--- src/rtl/muldiv_unit_if.sv ---
// rtl/muldiv_unit_if.sv - start/busy/done handshake bundle between the decoder and the RV32M multiply/divide unit
interface muldiv_unit_if #(
  parameter int XLEN = 32
);
  logic            start;
  logic [2:0]      op;
  logic [XLEN-1:0] rs1;
  logic [XLEN-1:0] rs2;
  logic            busy;
  logic            done;
  logic [XLEN-1:0] result;

  modport master (
    output start, op, rs1, rs2,
    input  busy, done, result
  );

  modport slave (
    input  start, op, rs1, rs2,
    output busy, done, result
  );
endinterface

--- src/rtl/muldiv_unit.sv ---
// rtl/muldiv_unit.sv - iterative RV32M multiply/divide unit; MULDIV_EARLY_OUT_EN enables single-cycle special cases
module muldiv_unit #(
  parameter int XLEN = 32
) (
  input logic          clk,
  input logic          rst_n,
  muldiv_unit_if.slave bus
);

`ifdef MULDIV_EARLY_OUT_EN
  localparam bit EARLY_OUT = 1'b1;
`else
  localparam bit EARLY_OUT = 1'b0;
`endif

  localparam logic [XLEN-1:0] MIN_NEG = {1'b1, {(XLEN-1){1'b0}}};

  typedef enum logic [1:0] {IDLE, CALC, DONE} state_t;

  state_t            state;
  logic [4:0]        count;
  logic [2*XLEN-1:0] acc;
  logic [XLEN-1:0]   a_q;          // multiplicand, or divisor magnitude
  logic [XLEN-1:0]   b_q;          // multiplier shifting right, or dividend shifting left
  logic [2:0]        op_q;
  logic              neg_q;        // sign to apply to the selected result
  logic              special_q;
  logic [XLEN-1:0]   special_val;
  logic              busy_q;
  logic              done_q;
  logic [XLEN-1:0]   result_q;

  logic              a_signed, b_signed, a_neg, b_neg, is_div;
  logic              div_zero, div_ovf, special_hit, neg_in;
  logic [XLEN-1:0]   a_abs, b_abs, special_in;

  // Launch decode: operand magnitudes, result sign and special-case detection
  always_comb begin
    is_div   = bus.op[2];
    a_signed = !(bus.op == 3'b011 || bus.op == 3'b101 || bus.op == 3'b111);
    b_signed = !(bus.op == 3'b010 || bus.op == 3'b011 || bus.op == 3'b101 || bus.op == 3'b111);
    a_neg    = a_signed & bus.rs1[XLEN-1];
    b_neg    = b_signed & bus.rs2[XLEN-1];
    a_abs    = a_neg ? (~bus.rs1 + 1'b1) : bus.rs1;
    b_abs    = b_neg ? (~bus.rs2 + 1'b1) : bus.rs2;
    // REM follows the dividend sign; DIV and the multiplies follow the sign product
    neg_in   = (bus.op[2] & bus.op[1]) ? a_neg : (a_neg ^ b_neg);
    div_zero = is_div && (bus.rs2 == '0);
    div_ovf  = is_div && !bus.op[0] && (bus.rs1 == MIN_NEG) && (bus.rs2 == '1);
    special_hit = div_zero | div_ovf;
    if (div_zero)
      special_in = bus.op[1] ? bus.rs1 : '1;
    else
      special_in = bus.op[1] ? '0 : MIN_NEG;
`ifdef MULDIV_EARLY_OUT_EN
    // A zero multiply operand yields zero; only worth flagging when it saves cycles
    if (!is_div && (bus.rs1 == '0 || bus.rs2 == '0)) begin
      special_hit = 1'b1;
      special_in  = '0;
    end
`endif
  end

  logic [XLEN:0]     mul_sum, rem_ext;
  logic              rem_ge;
  logic [XLEN-1:0]   rem_sub;
  logic [2*XLEN-1:0] acc_next, prod;
  logic [XLEN-1:0]   quo, rem, final_val;

  // One iteration of shift-add multiply or restoring divide, plus final sign fix-up
  always_comb begin
    mul_sum = {1'b0, acc[2*XLEN-1:XLEN]} + (b_q[0] ? {1'b0, a_q} : {(XLEN+1){1'b0}});
    // Remainder can reach 2*divisor-1 after the shift, so compare at XLEN+1 bits
    rem_ext = {acc[2*XLEN-1:XLEN], b_q[XLEN-1]};
    rem_ge  = rem_ext >= {1'b0, a_q};
    rem_sub = rem_ext[XLEN-1:0] - a_q;
    if (op_q[2])
      acc_next = {(rem_ge ? rem_sub : rem_ext[XLEN-1:0]), acc[XLEN-2:0], rem_ge};
    else
      acc_next = {mul_sum, acc[XLEN-1:1]};
    prod = neg_q ? (~acc_next + 1'b1) : acc_next;
    quo  = acc_next[XLEN-1:0];
    rem  = acc_next[2*XLEN-1:XLEN];
    if (special_q)
      final_val = special_val;
    else if (op_q[2])
      final_val = op_q[1] ? (neg_q ? (~rem + 1'b1) : rem) : (neg_q ? (~quo + 1'b1) : quo);
    else if (op_q[1:0] == 2'b00)
      final_val = prod[XLEN-1:0];
    else
      final_val = prod[2*XLEN-1:XLEN];
  end

  // Control FSM with registered busy/done/result
  always_ff @(posedge clk or negedge rst_n) begin
    if (!rst_n) begin
      state       <= IDLE;
      count       <= '0;
      acc         <= '0;
      a_q         <= '0;
      b_q         <= '0;
      op_q        <= '0;
      neg_q       <= 1'b0;
      special_q   <= 1'b0;
      special_val <= '0;
      busy_q      <= 1'b0;
      done_q      <= 1'b0;
      result_q    <= '0;
    end else begin
      case (state)
        IDLE, DONE: begin
          done_q <= 1'b0;
          if (bus.start) begin
            op_q        <= bus.op;
            neg_q       <= neg_in;
            special_q   <= special_hit;
            special_val <= special_in;
            acc         <= '0;
            a_q         <= is_div ? b_abs : a_abs;
            b_q         <= is_div ? a_abs : b_abs;
            state       <= CALC;
            // Early-out passes through CALC for one cycle with busy held low
            if (EARLY_OUT && special_hit) begin
              count  <= 5'd0;
              busy_q <= 1'b0;
            end else begin
              count  <= 5'd31;
              busy_q <= 1'b1;
            end
          end else begin
            state <= IDLE;
          end
        end
        CALC: begin
          acc   <= acc_next;
          b_q   <= op_q[2] ? (b_q << 1) : (b_q >> 1);
          count <= count - 5'd1;
          if (count == 5'd0) begin
            state    <= DONE;
            busy_q   <= 1'b0;
            done_q   <= 1'b1;
            result_q <= final_val;
          end
        end
        default: state <= IDLE;
      endcase
    end
  end

  assign bus.busy   = busy_q;
  assign bus.done   = done_q;
  assign bus.result = result_q;

endmodule

--- src/flat_wrapper.sv ---
// flat-port wrapper written by rule: the top's interface ports become plain ports
module muldiv_unit_flat 
#(
  parameter int XLEN = 32
)
  (clk, rst_n, bus_start, bus_op, bus_rs1, bus_rs2, bus_busy, bus_done, bus_result);
  muldiv_unit_if #(.XLEN(XLEN)) bus_i ();
  input logic clk;
  input logic rst_n;
  input wire logic [$bits(bus_i.start)-1:0] bus_start;
  input wire logic [$bits(bus_i.op)-1:0] bus_op;
  input wire logic [$bits(bus_i.rs1)-1:0] bus_rs1;
  input wire logic [$bits(bus_i.rs2)-1:0] bus_rs2;
  output wire logic [$bits(bus_i.busy)-1:0] bus_busy;
  output wire logic [$bits(bus_i.done)-1:0] bus_done;
  output wire logic [$bits(bus_i.result)-1:0] bus_result;
  assign bus_i.start = bus_start;
  assign bus_i.op = bus_op;
  assign bus_i.rs1 = bus_rs1;
  assign bus_i.rs2 = bus_rs2;
  assign bus_busy = bus_i.busy;
  assign bus_done = bus_i.done;
  assign bus_result = bus_i.result;
  muldiv_unit #(.XLEN(XLEN)) u_core (.clk(clk), .rst_n(rst_n), .bus(bus_i));
endmodule
--- config.mk ---
export PLATFORM = ihp-sg13g2
export DESIGN_NAME = muldiv_unit_flat
export DESIGN_NICKNAME = d
export VERILOG_FILES = /design/src/rtl/muldiv_unit_if.sv /design/src/rtl/muldiv_unit.sv /design/src/flat_wrapper.sv
export SDC_FILE = /design/constraint.sdc
export NUM_CORES = 1
export LEC_CHECK = 0
export BUFFER_PORTS_ARGS = -buffer_cell sg13g2_buf_2
export CORE_MARGIN = 22
export CORE_UTILIZATION = 39
export CTS_CLUSTER_DIAMETER = 200
export CTS_CLUSTER_SIZE = 6
export DETAILED_ROUTE_END_ITERATION = 7
export PLACE_DENSITY = 0.6
export SYNTH_ARGS = -nofsm -noshare
export SYNTH_HDL_FRONTEND = slang
export SYNTH_SLANG_ARGS = --single-unit
--- constraint.sdc ---
create_clock -name clk -period 8.8 [get_ports clk]
set_clock_uncertainty 0.05 [all_clocks]
set_input_delay 0.44 -clock clk [delete_from_list [all_inputs] [get_ports clk]]
set_output_delay 0.44 -clock clk [all_outputs]
set_load 0.01 [all_outputs]
==> results of run 1 <==
==> cells in the mapped netlist (32+ instances only) <==
master and count:
mux2_1 125, a21oi_1 198, a221oi_1 92, a22oi_1 89, xnor2_1 130, nor2_1 218
nand3_1 114, nand2_1 307, buf_4 42, nor2b_1 50, and2_1 82, nand4_1 70
dfrbpq_1 206, buf_8 32, inv_1 120, buf_2 90, or2_1 32, xor2_1 63
buf_1 260, o21ai_1 364, a21o_1 58, nand2b_1 64, nor3_1 96, nor4_1 34
==> worst max-delay path: cells and delay by family (launching register included) <==
family          cells  cell delay [ns]
mux                 1             0.13
simple gates       11             3.04
buf+inv             1             0.17
compound gates      4             0.92
flops               1             0.22
==> cells by family after synthesis <==
kind of cell / Yosys count / share of synthesized area
buffers and inverters: 551 / 0.1225
XOR/XNOR: 193 / 0.07123
multiplexers: 126 / 0.05818
flip-flops: 206 / 0.2566
AND/OR/NAND/NOR: 1223 / 0.2831
AO/OA/AOI/OAI: 805 / 0.2084
==> final cells by class <==
class                           count  area (sq um)
Fill cell                        6375         58870
Multi-Input combinational cell   2347         24420
Sequential cell                   206         10090
Timing Repair Buffer              418          3221
Clock buffer                       49          2223
Inverter                          126         704.0
Clock inverter                      1         10.89
==> power by group through the flow <==
| stage | Sequential, mW | Combinational (mW) | Clock (mW) |
|---|---|---|---|
| final | 2.06 | 4.78 | 1.16 |
| after global routing | 2.09 | 5.19 | 1.20 |
| after CTS | 2.05 | 4.66 | 1.16 |
| after detailed placement | 2.06 | 4.64 | 0 |
| after global placement | 2.05 | 4.58 | 0 |
| after floorplan | 1.89 | 3.76 | 0 |
==> state kept, by name (all words and copies together) (netlist names) <==
register            count
u_core.op_q             3
u_core.count            5
u_core.acc             64
u_core.bus.busy         1
u_core.special_val     32
u_core.state            2
u_core.neg_q            1
u_core.bus.done         1
u_core.special_q        1
u_core.a_q             32
u_core.b_q             32
u_core.bus.result      32
==> stage by stage <==
stage	total power, mW	util
6_report	7.999	0.4086
5_1_grt	8.479	0.4086
4_1_cts	7.876	0.4086
3_5_place_dp	6.700	0.3861
3_3_place_gp	6.634	0.3861
2_1_floorplan	5.648	-
==> layer usage <==
metal	vias up	routed length [um]	share of wire
Metal4	27	7272	0.067
Metal2	10980	49680	0.46
Metal1	10950	-	-
Metal3	1193	51390	0.47
Metal5	-	225	0.0021
==> how the worst max path moves through the flow <==
stage,cells past startpoint,from,endpoint,slack (ns)
after floorplan,24,u_core.acc[44],u_core.bus.result[30],5.65
after global placement,17,u_core.a_q[1],u_core.bus.result[30],4.49
after detailed placement,17,u_core.a_q[1],u_core.bus.result[30],4.29
after CTS,17,u_core.a_q[1],u_core.bus.result[30],4.27
after global routing,17,u_core.a_q[1],u_core.bus.result[30],3.93
final,17,u_core.a_q[1],u_core.bus.result[30],4.17
==> results.yml, run 1 <==
run_status:
  outcome: "complete, no violations"
synthesis:
  synth_ff_type: "dfrbpq_1"
  yosys_warnings: 1
  ys_seq_area_frac: 0.2566
  ys_types: 43
  avgSynthCellArea_sq_um: 12.67
  yosysTopAreaCell: "dfrbpq_1"
  synthCells: 3104
  synth_area_leaders: "dfrbpq_1 (26%), o21ai_1 (8.4%), mux2_1 (5.8%), nand2_1 (5.7%), buf_1 (4.8%)"
  synth_largest_type_area_fraction: 0.2566
  mappedNetlistArea_sq_um: 39330
  synthesis.nets: 3174
  ys_ff_latch: 206
routing:
  antenna_left: 0
  firstDrtPassIters: 8
  routed_via_density: 7.354
  vias: 23140
  wl_per_cell_um: 34.50
  dr.first_iter.drc_count: 2070
  drc_errors: 0
  wl_mm: 108.6
global_routing:
  gr-max-usage-layer: "Metal2"
  grtUsageTotal: 0.1048
  grt_max_degree: 9
  metal3_usage: 0.1782
  grt_pass1_wl_mm: 161.0
  gr-total-overflow: 0
  grt_use_metal2: 0.2422
  antenna_found_initial: 0
  metal4_usage: 0.005225
  grt_pass1_vias: 22110
clock_network:
  clockBufferDepth: 3
  cts_tree: "done"
  clkSinkCount: 206
  cts_setup_buffers: 0
  clock-root-buffer: "buf_16"
  cts_resized: 0
  holdBufCountCts: 0
  h-tree-depth: 3
  cts.reportedPaths.clkPinSlew_ns: 0.02
  clock_latency_ns: 0.28
  cts_buffers: 44
final_layout:
  final_cell_mix: "o21ai_1 (364), buf_1 (315), nand2_1 (307)"
  mostFrequentLayoutCell: "o21ai_1"
  num_antenna_cells: 0
  nets: 3213
  area_growth_pct: 3.409
  instances_no_fill: 3147
  drive_gt1_frac: 0.06578
  final_area_sq_um: 40670
power_and_ir_drop:
  p_comb_frac: 0.598
  power_frac_seq: 0.257
  p_int_mw: 4.265
  power_density_nw_per_um2: 196.7
  clkPwrFrac: 0.145
  power_switching_mw: 3.731
  vdd_drop_max_uv: 8429
  swShare: 0.4664
  p_leak_nw: 3858
floorplanning:
  die-area_sq_um: 130700
  ios: 104
  initial_core_util: 0.3951
  rows: 83
  die_w_um: 361.6
  tap_cells: 0
  fp.dieH_um: 361.6
  core-area_sq_um: 99540
worst_setup_path:
  critPathKind: "register to register"
  cpPeakStageDelay_ns: 0.71
  worst-path-max-fanout: 8
  path_cells: "buf_1 -> nand2b_2 -> a221oi_1 -> o21ai_1 -> and4_2 -> nor3_2 -> a21o_2 -> a21oi_1 -> nor4_1 -> nand3_1 -> nor3_2 -> and4_1 -> nand4_1 -> nor3_2 -> mux2_1 -> nor4_1 -> or4_1"
  crit_slowest_cell: "nor4_1"
  cp-start-kind: "register"
  end_kind: "register"
  required_ns: 8.90
  crit_path_frequent_cell: "nor3_2"
  rr_worst_depth: 17
  r2r_slack_ns: 4.17
  rr_endpoint: "u_core.bus.result[30]"
  arrival_ns: 4.73
  r2r_start: "u_core.a_q[1]"
hold_path:
  hold_path_end: "u_core.special_val[0]"
  hold_path_class: "register to register"
  worstHoldStart: "u_core.special_val[0]"
  holdPathStages: 2
timing:
  drv_fanout: 0
  slew_headroom: 0.6555
  worst_hold_slack_ns: 0.2323
  final.setup.tns_ns: 0
  worst_slew_pin_slew_ns: 0.8637
  fin_ws_ns: 4.169
  hold_violations: 0
  drv_slew: 0
  finalSetupViolCount: 0
  fmax_ghz: 0.2159
  post-route-period-util: 0.5263
  rsz0062_at_grt: "no"
  fin_crit_ns: 4.631
placed_design:
  port_buffers: 103
  placed_cells: 3097
  place_ws_ns: 4.294
  hpwl_mm: 89.75
  gp_congestion: 0.5679
  dpl_cell_area_sq_um: 38440
job:
  drv_cap: 0
No activity file was read; power rests on OpenSTA's default activity.
==> inputs of run 2 (changes only) <==
--- a/config.mk
+++ b/config.mk
@@ -11,7 +11,7 @@
 export CTS_CLUSTER_DIAMETER = 200
 export CTS_CLUSTER_SIZE = 6
 export DETAILED_ROUTE_END_ITERATION = 7
-export PLACE_DENSITY = 0.6
+export PLACE_DENSITY = 0.62
 export SYNTH_ARGS = -nofsm -noshare
 export SYNTH_HDL_FRONTEND = slang
 export SYNTH_SLANG_ARGS = --single-unit
==> constraint.sdc (replaced) <==
create_clock -name clk -period 3.8 [get_ports clk]
set_clock_uncertainty 0.05 [all_clocks]
set_input_delay 0.19 -clock clk [delete_from_list [all_inputs] [get_ports clk]]
set_output_delay 0.19 -clock clk [all_outputs]
set_load 0.01 [all_outputs]
==> run 2 against run 1 <==
Net effect:
- routed wire length rose by 1.9%
- critical path type unchanged
- highest routed layer unchanged
- hold slack got worse by 0.11 ns
- sequential power rose by 130%
- setup slack got worse by 4.0 ns
- final cell count rose by 2.5%
- global-route usage rose by 0.20 points
- count of clock-buffer cells in the layout did not move
==> results.yml, run 2 (synthesis gave the netlist of run 1 again) <==
power_and_ir_drop:
  vdd_drop_max_uv: 11840
  power_density_nw_per_um2: 455.9
  finalPower_mw: 18.86
  p_leak_nw: 3804
timing:
  slew_headroom: 0.8025
  hold_violations: 0
  fmax_ghz: 0.2773
  drv_slew: 0
  drv_fanout: 0
  worst_slew_pin_slew_ns: 0.4952
  post-route-period-util: 0.9489
  rsz0062_at_grt: "no"
  fin_ws_ns: 0.1941
  final.setup.tns_ns: 0
  fin_crit_ns: 3.606
  finalSetupViolCount: 0
clock_network:
  holdBufCountCts: 0
  cts_buffers: 44
  clkSinkCount: 206
  cts.reportedPaths.clkPinSlew_ns: 0.03
  h-tree-depth: 3
  cts_tree: "done"
  clockBufferDepth: 3
  clock-root-buffer: "buf_16"
  clock_latency_ns: 0.28
final_layout:
  area_growth_pct: 5.199
  nets: 3293
  largest_register_ffs: 64
  regMostFlops: "u_core.acc"
  mostFrequentLayoutCell: "buf_1"
  final_cell_mix: "buf_1 (371), o21ai_1 (364), nand2_1 (307)"
  fill_cells: 6409
  num_antenna_cells: 0
  register_area_sq_um: 10090
  multi_input_area_sq_um: 24440
  drive_gt1_frac: 0.07220
floorplanning:
  rows: 83
  fp.dieH_um: 361.6
  initial_core_util: 0.3951
  die_w_um: 361.6
  die-area_sq_um: 130700
  core-area_sq_um: 99540
  tap_cells: 0
  ios: 104
routing:
  drc_errors: 0
  vias: 23240
  routed_via_density: 7.200
  firstDrtPassIters: 5
  antenna_left: 0
  dr.first_iter.drc_count: 1748
  wl_mm: 110.7
  wl_per_cell_um: 34.30
worst_setup_path:
  rr_worst_depth: 17
  rr_endpoint: "u_core.bus.result[30]"
  crit_slowest_cell: "nand4_1"
  end_kind: "register"
  critical-path-top-delay-family: "simple AND/OR/NAND/NOR gates"
  cp-start-kind: "register"
  path_depth: 17
  critPathLaunch: "u_core.acc[57]"
  r2r_start: "u_core.acc[57]"
  arrival_ns: 3.71
  cp_num_buf_inv: 2
  cpPeakStageDelay_ns: 0.30
  worst-path-max-fanout: 8
  crit_path_frequent_cell: "nand4_1"
  r2r_slack_ns: 0.19
  cp-endpoint: "u_core.bus.result[30]"
  path_cells: "nand2b_1 -> and2_1 -> nand4_1 -> nand4_1 -> and3_1 -> buf_1 -> and4_1 -> o21ai_1 -> nand3_1 -> nand4_1 -> buf_1 -> nor2_2 -> and4_1 -> nand2_1 -> nor3_1 -> mux2_1 -> or4_1"
  critPathKind: "register to register"
  required_ns: 3.90
placed_design:
  gp_congestion: 0.5566
  port_buffers: 103
  hpwl_mm: 91.11
  place_ws_ns: 0.1440
job:
  drv_cap: 0
run_status:
  outcome: "complete, no violations"
global_routing:
  grt_pass1_wl_mm: 161.9
  gr-total-overflow: 0
  metal4_usage: 0.003355
  grt_use_metal2: 0.2444
  antenna_found_initial: 0
  grt_max_degree: 9
  grt_pass1_vias: 22100
  grtUsageTotal: 0.1068
  metal3_usage: 0.1850
  gr-max-usage-layer: "Metal2"
hold_path:
  hold_path_class: "primary input to async pin"
-- run 2: cell count changes in the layout (fill, tap and decap cells not counted), sizes merged --
| cell | change |
|---|---|
| buf | +80 |
-- run 2: stage by stage --
stage               instances  area, sq um    util  hold slack, ns
CTS                      3215        41220  0.4141         0.06765
global route             3227        41380  0.4157         0.06381
global placement         3165        38990  0.3917          0.2215
finish                   3227        41380  0.4157          0.1186
detailed placement       3165        38990  0.3917          0.2263
floorplan                3104        39330       -          0.2103
-- run 2: worst min path at each step --
stage | startpoint | to | slack (ns) | depth (start not counted)
floorplan | u_core.special_val[28] | u_core.special_val[28] | 0.21 | 2
global placement | u_core.special_val[2] | u_core.special_val[2] | 0.22 | 2
detailed placement | u_core.special_val[18] | u_core.special_val[18] | 0.23 | 2
CTS | rst_n | u_core.special_val[12] | 0.07 | 1
global route | rst_n | u_core.special_val[12] | 0.06 | 1
finish | rst_n | u_core.special_val[12] | 0.12 | 1
-- run 2: routing by layer --
layer | wire (um) | up-vias
Metal5 | 130 | -
Metal1 | - | 11130
Metal4 | 7758 | 25
Metal3 | 53400 | 1102
Metal2 | 49380 | 10980
-- run 2: repair_timing --
| action | CTS | global route |
|---|---|---|
| resized for setup | 0 | 4 |
| endpoints found under the setup margin | 0 | 14 |
| setup buffers | 0 | 12 |
-- run 2: area by class of cell --
type,count,share of cell area
multi-input combinational,2347,0.5907
sequential,206,0.2439
timing repair buffer,498,0.09441
clock buffer,49,0.05372
inverter,126,0.01701
clock inverter,1,0.0002631
-- run 2: report_power, final --
part / total, mW / internal (mW) / switching (mW)
logic: 11.4 / 4.09 / 7.29
clock network: 2.71 / 1.87 / 0.828
registers: 4.78 / 4.15 / 0.630
total: 18.9 / 10.1 / 8.74
==> inputs of run 3 (changes only) <==
--- a/config.mk
+++ b/config.mk
@@ -11,7 +11,7 @@
 export CTS_CLUSTER_DIAMETER = 200
 export CTS_CLUSTER_SIZE = 6
 export DETAILED_ROUTE_END_ITERATION = 7
-export PLACE_DENSITY = 0.62
+export PLACE_DENSITY = 0.6
 export SYNTH_ARGS = -nofsm -noshare
 export SYNTH_HDL_FRONTEND = slang
 export SYNTH_SLANG_ARGS = --single-unit
==> constraint.sdc (replaced) <==
create_clock -name clk -period 3.58 [get_ports clk]
set_clock_uncertainty 0.05 [all_clocks]
set_input_delay 0.179 -clock clk [delete_from_list [all_inputs] [get_ports clk]]
set_output_delay 0.179 -clock clk [all_outputs]
set_load 0.01 [all_outputs]
==> run 3 against run 2 <==
Net effect:
- routed wire length is 1.8% higher
- clock power is 6% higher
- non-clock buffer count is 53 higher
- design area is 1.4% higher
- global-route usage is 0.19 points higher
- critical path depth is 3 higher
- count of clock-buffer cells in the layout stayed put
- utilization is 0.59 points higher
- setup slack worse by 0.15 ns
- final cell count is 1.6% higher
- maximum frequency is 2.1% higher
- critical endpoint is now u_core.bus.result[26]
==> results.yml, run 3 (synthesis gave the netlist of run 1 again) <==
worst_setup_path:
  critPathKind: "register to register"
  path_cells: "buf_1 -> nor2b_1 -> a21oi_1 -> buf_1 -> nand3_1 -> o21ai_1 -> o21ai_1 -> a21oi_1 -> o21ai_1 -> a221oi_1 -> buf_1 -> nand4_1 -> a21oi_2 -> and4_1 -> buf_2 -> a21oi_1 -> xnor2_1 -> a221oi_1 -> o21ai_1 -> a22oi_1"
  required_ns: 3.67
  cpPeakStageDelay_ns: 0.26
  cp-start-kind: "register"
  crit_slowest_cell: "dfrbpq_1"
  crit_path_frequent_cell: "o21ai_1"
  arrival_ns: 3.62
  end_kind: "register"
  worst-path-max-fanout: 8
routing:
  wl_per_cell_um: 34.33
  dr.first_iter.drc_count: 2083
  antenna_left: 0
  drc_errors: 0
  firstDrtPassIters: 5
  wl_mm: 112.6
  routed_via_density: 7.282
  vias: 23890
final_layout:
  instances_no_fill: 3280
  final_cell_mix: "buf_1 (384), o21ai_1 (364), nand2_1 (307)"
  regMostFlops: "u_core.acc"
  largest_register_ffs: 64
  fill_cells: 6390
  mostFrequentLayoutCell: "buf_1"
  drive_gt1_frac: 0.08811
  area_growth_pct: 6.703
  nets: 3346
  num_antenna_cells: 0
job:
  drv_cap: 0
clock_network:
  cts_tree: "done"
  clkSinkCount: 206
  cts.reportedPaths.clkPinSlew_ns: 0.03
  clock-root-buffer: "buf_16"
  cts_buffers: 44
  h-tree-depth: 3
  clockBufferDepth: 3
  holdBufCountCts: 0
  clock_latency_ns: 0.28
global_routing:
  gr-total-overflow: 0
  antenna_found_initial: 1
  grt_pass1_wl_mm: 166.1
  grtUsageTotal: 0.1087
  grt_pass1_vias: 22850
  grt_max_degree: 9
floorplanning:
  rows: 83
  die_w_um: 361.6
  initial_core_util: 0.3951
  fp.dieH_um: 361.6
  core-area_sq_um: 99540
  ios: 104
  tap_cells: 0
  die-area_sq_um: 130700
run_status:
  outcome: "complete, no violations"
placed_design:
  placed_cells: 3207
  place_ws_ns: 0.05501
  hpwl_mm: 93.18
  gp_congestion: 0.5853
  port_buffers: 103
timing:
  slew_headroom: 0.8124
  fin_ws_ns: 0.04903
  hold_violations: 0
  drv_slew: 0
  post-route-period-util: 0.9863
  fmax_ghz: 0.2832
  drv_fanout: 0
  worst_slew_pin_slew_ns: 0.4703
  fin_crit_ns: 3.531
  finalSetupViolCount: 0
  rsz0062_at_grt: "yes"
power_and_ir_drop:
  vdd_drop_max_uv: 11970
  p_leak_nw: 3779
  power_density_nw_per_um2: 488.6
hold_path:
  hold_path_class: "primary input to register"
[run 3: cell count changes in the layout (fill, tap and decap cells not counted), sizes merged]
cell	previous run	this run
buf	547	600
[run 3: what timing repair did]
item / in CTS / in global routing
setup buffers: 0 / 23
gates resized for setup: 0 / 25
setup endpoints to repair: 0 / 23
[run 3: report_power, final]
group	total, mW	internal [mW]	switching, mW
logic	12.5	4.63	7.89
clock network	2.86	1.99	0.872
registers	5.13	4.41	0.718
[run 3: final cells by class]
cell class	instances	area (sq um)	share of cell area
clock inverter	1	10.89	0.0002594
inverter	126	704.0	0.01677
clock buffer	49	2223	0.05296
sequential	206	10100	0.2406
timing repair buffer	551	4416	0.1052
multi-input combinational	2347	24520	0.5842
[run 3: through the flow]
stage          power (mW)    util  hold slack (ns)  area, sq um  setup TNS (ns)
2_1_floorplan       13.88       -           0.2103        39330               0
3_3_place_gp        16.95  0.3960           0.2245        39420               0
3_5_place_dp        17.13  0.3960           0.2268        39420               0
4_1_cts             20.04  0.4184          0.06885        41650               0
5_1_grt             21.71  0.4216          0.05243        41970         -0.2438
6_report            20.50  0.4216           0.1201        41970               0
[run 3: path summary, 6_finish.rpt]
path                                               end                   start  cells after the start  slack [ns]
worst max-delay path             u_core.bus.result[26]          u_core.a_q[10]                     20        0.05
worst min-delay path            u_core.special_val[14]             bus_rs1[14]                      3        0.12
worst max register to register   u_core.bus.result[26]          u_core.a_q[10]                     20        0.05
worst min register to register  u_core.special_val[28]  u_core.special_val[28]                      2        0.23
max in group asynchronous               u_core.acc[49]                   rst_n                      5        2.29
min in group asynchronous              u_core.count[3]                   rst_n                      1        0.16
[run 3: critical path: cells and delay by family (launching register included)]
kind	cells	cell delay, ns
AO/OA/AOI/OAI	11	1.60
AND/OR/NAND/NOR	4	0.73
buffers and inverters	4	0.63
flip-flops	1	0.26
XOR/XNOR	1	0.11
[run 3: per-layer routing]
| layer | track usage | wire, um | part of all wire | vias to the layer above |
|---|---|---|---|---|
| Metal3 | 0.1780 | 51780 | 0.46 | 1227 |
| Metal1 | - | - | - | 11230 |
| Metal4 | 0.01248 | 9489 | 0.084 | 38 |
| Metal2 | 0.2528 | 51090 | 0.45 | 11390 |
| Metal5 | 0 | 253 | 0.0022 | - |
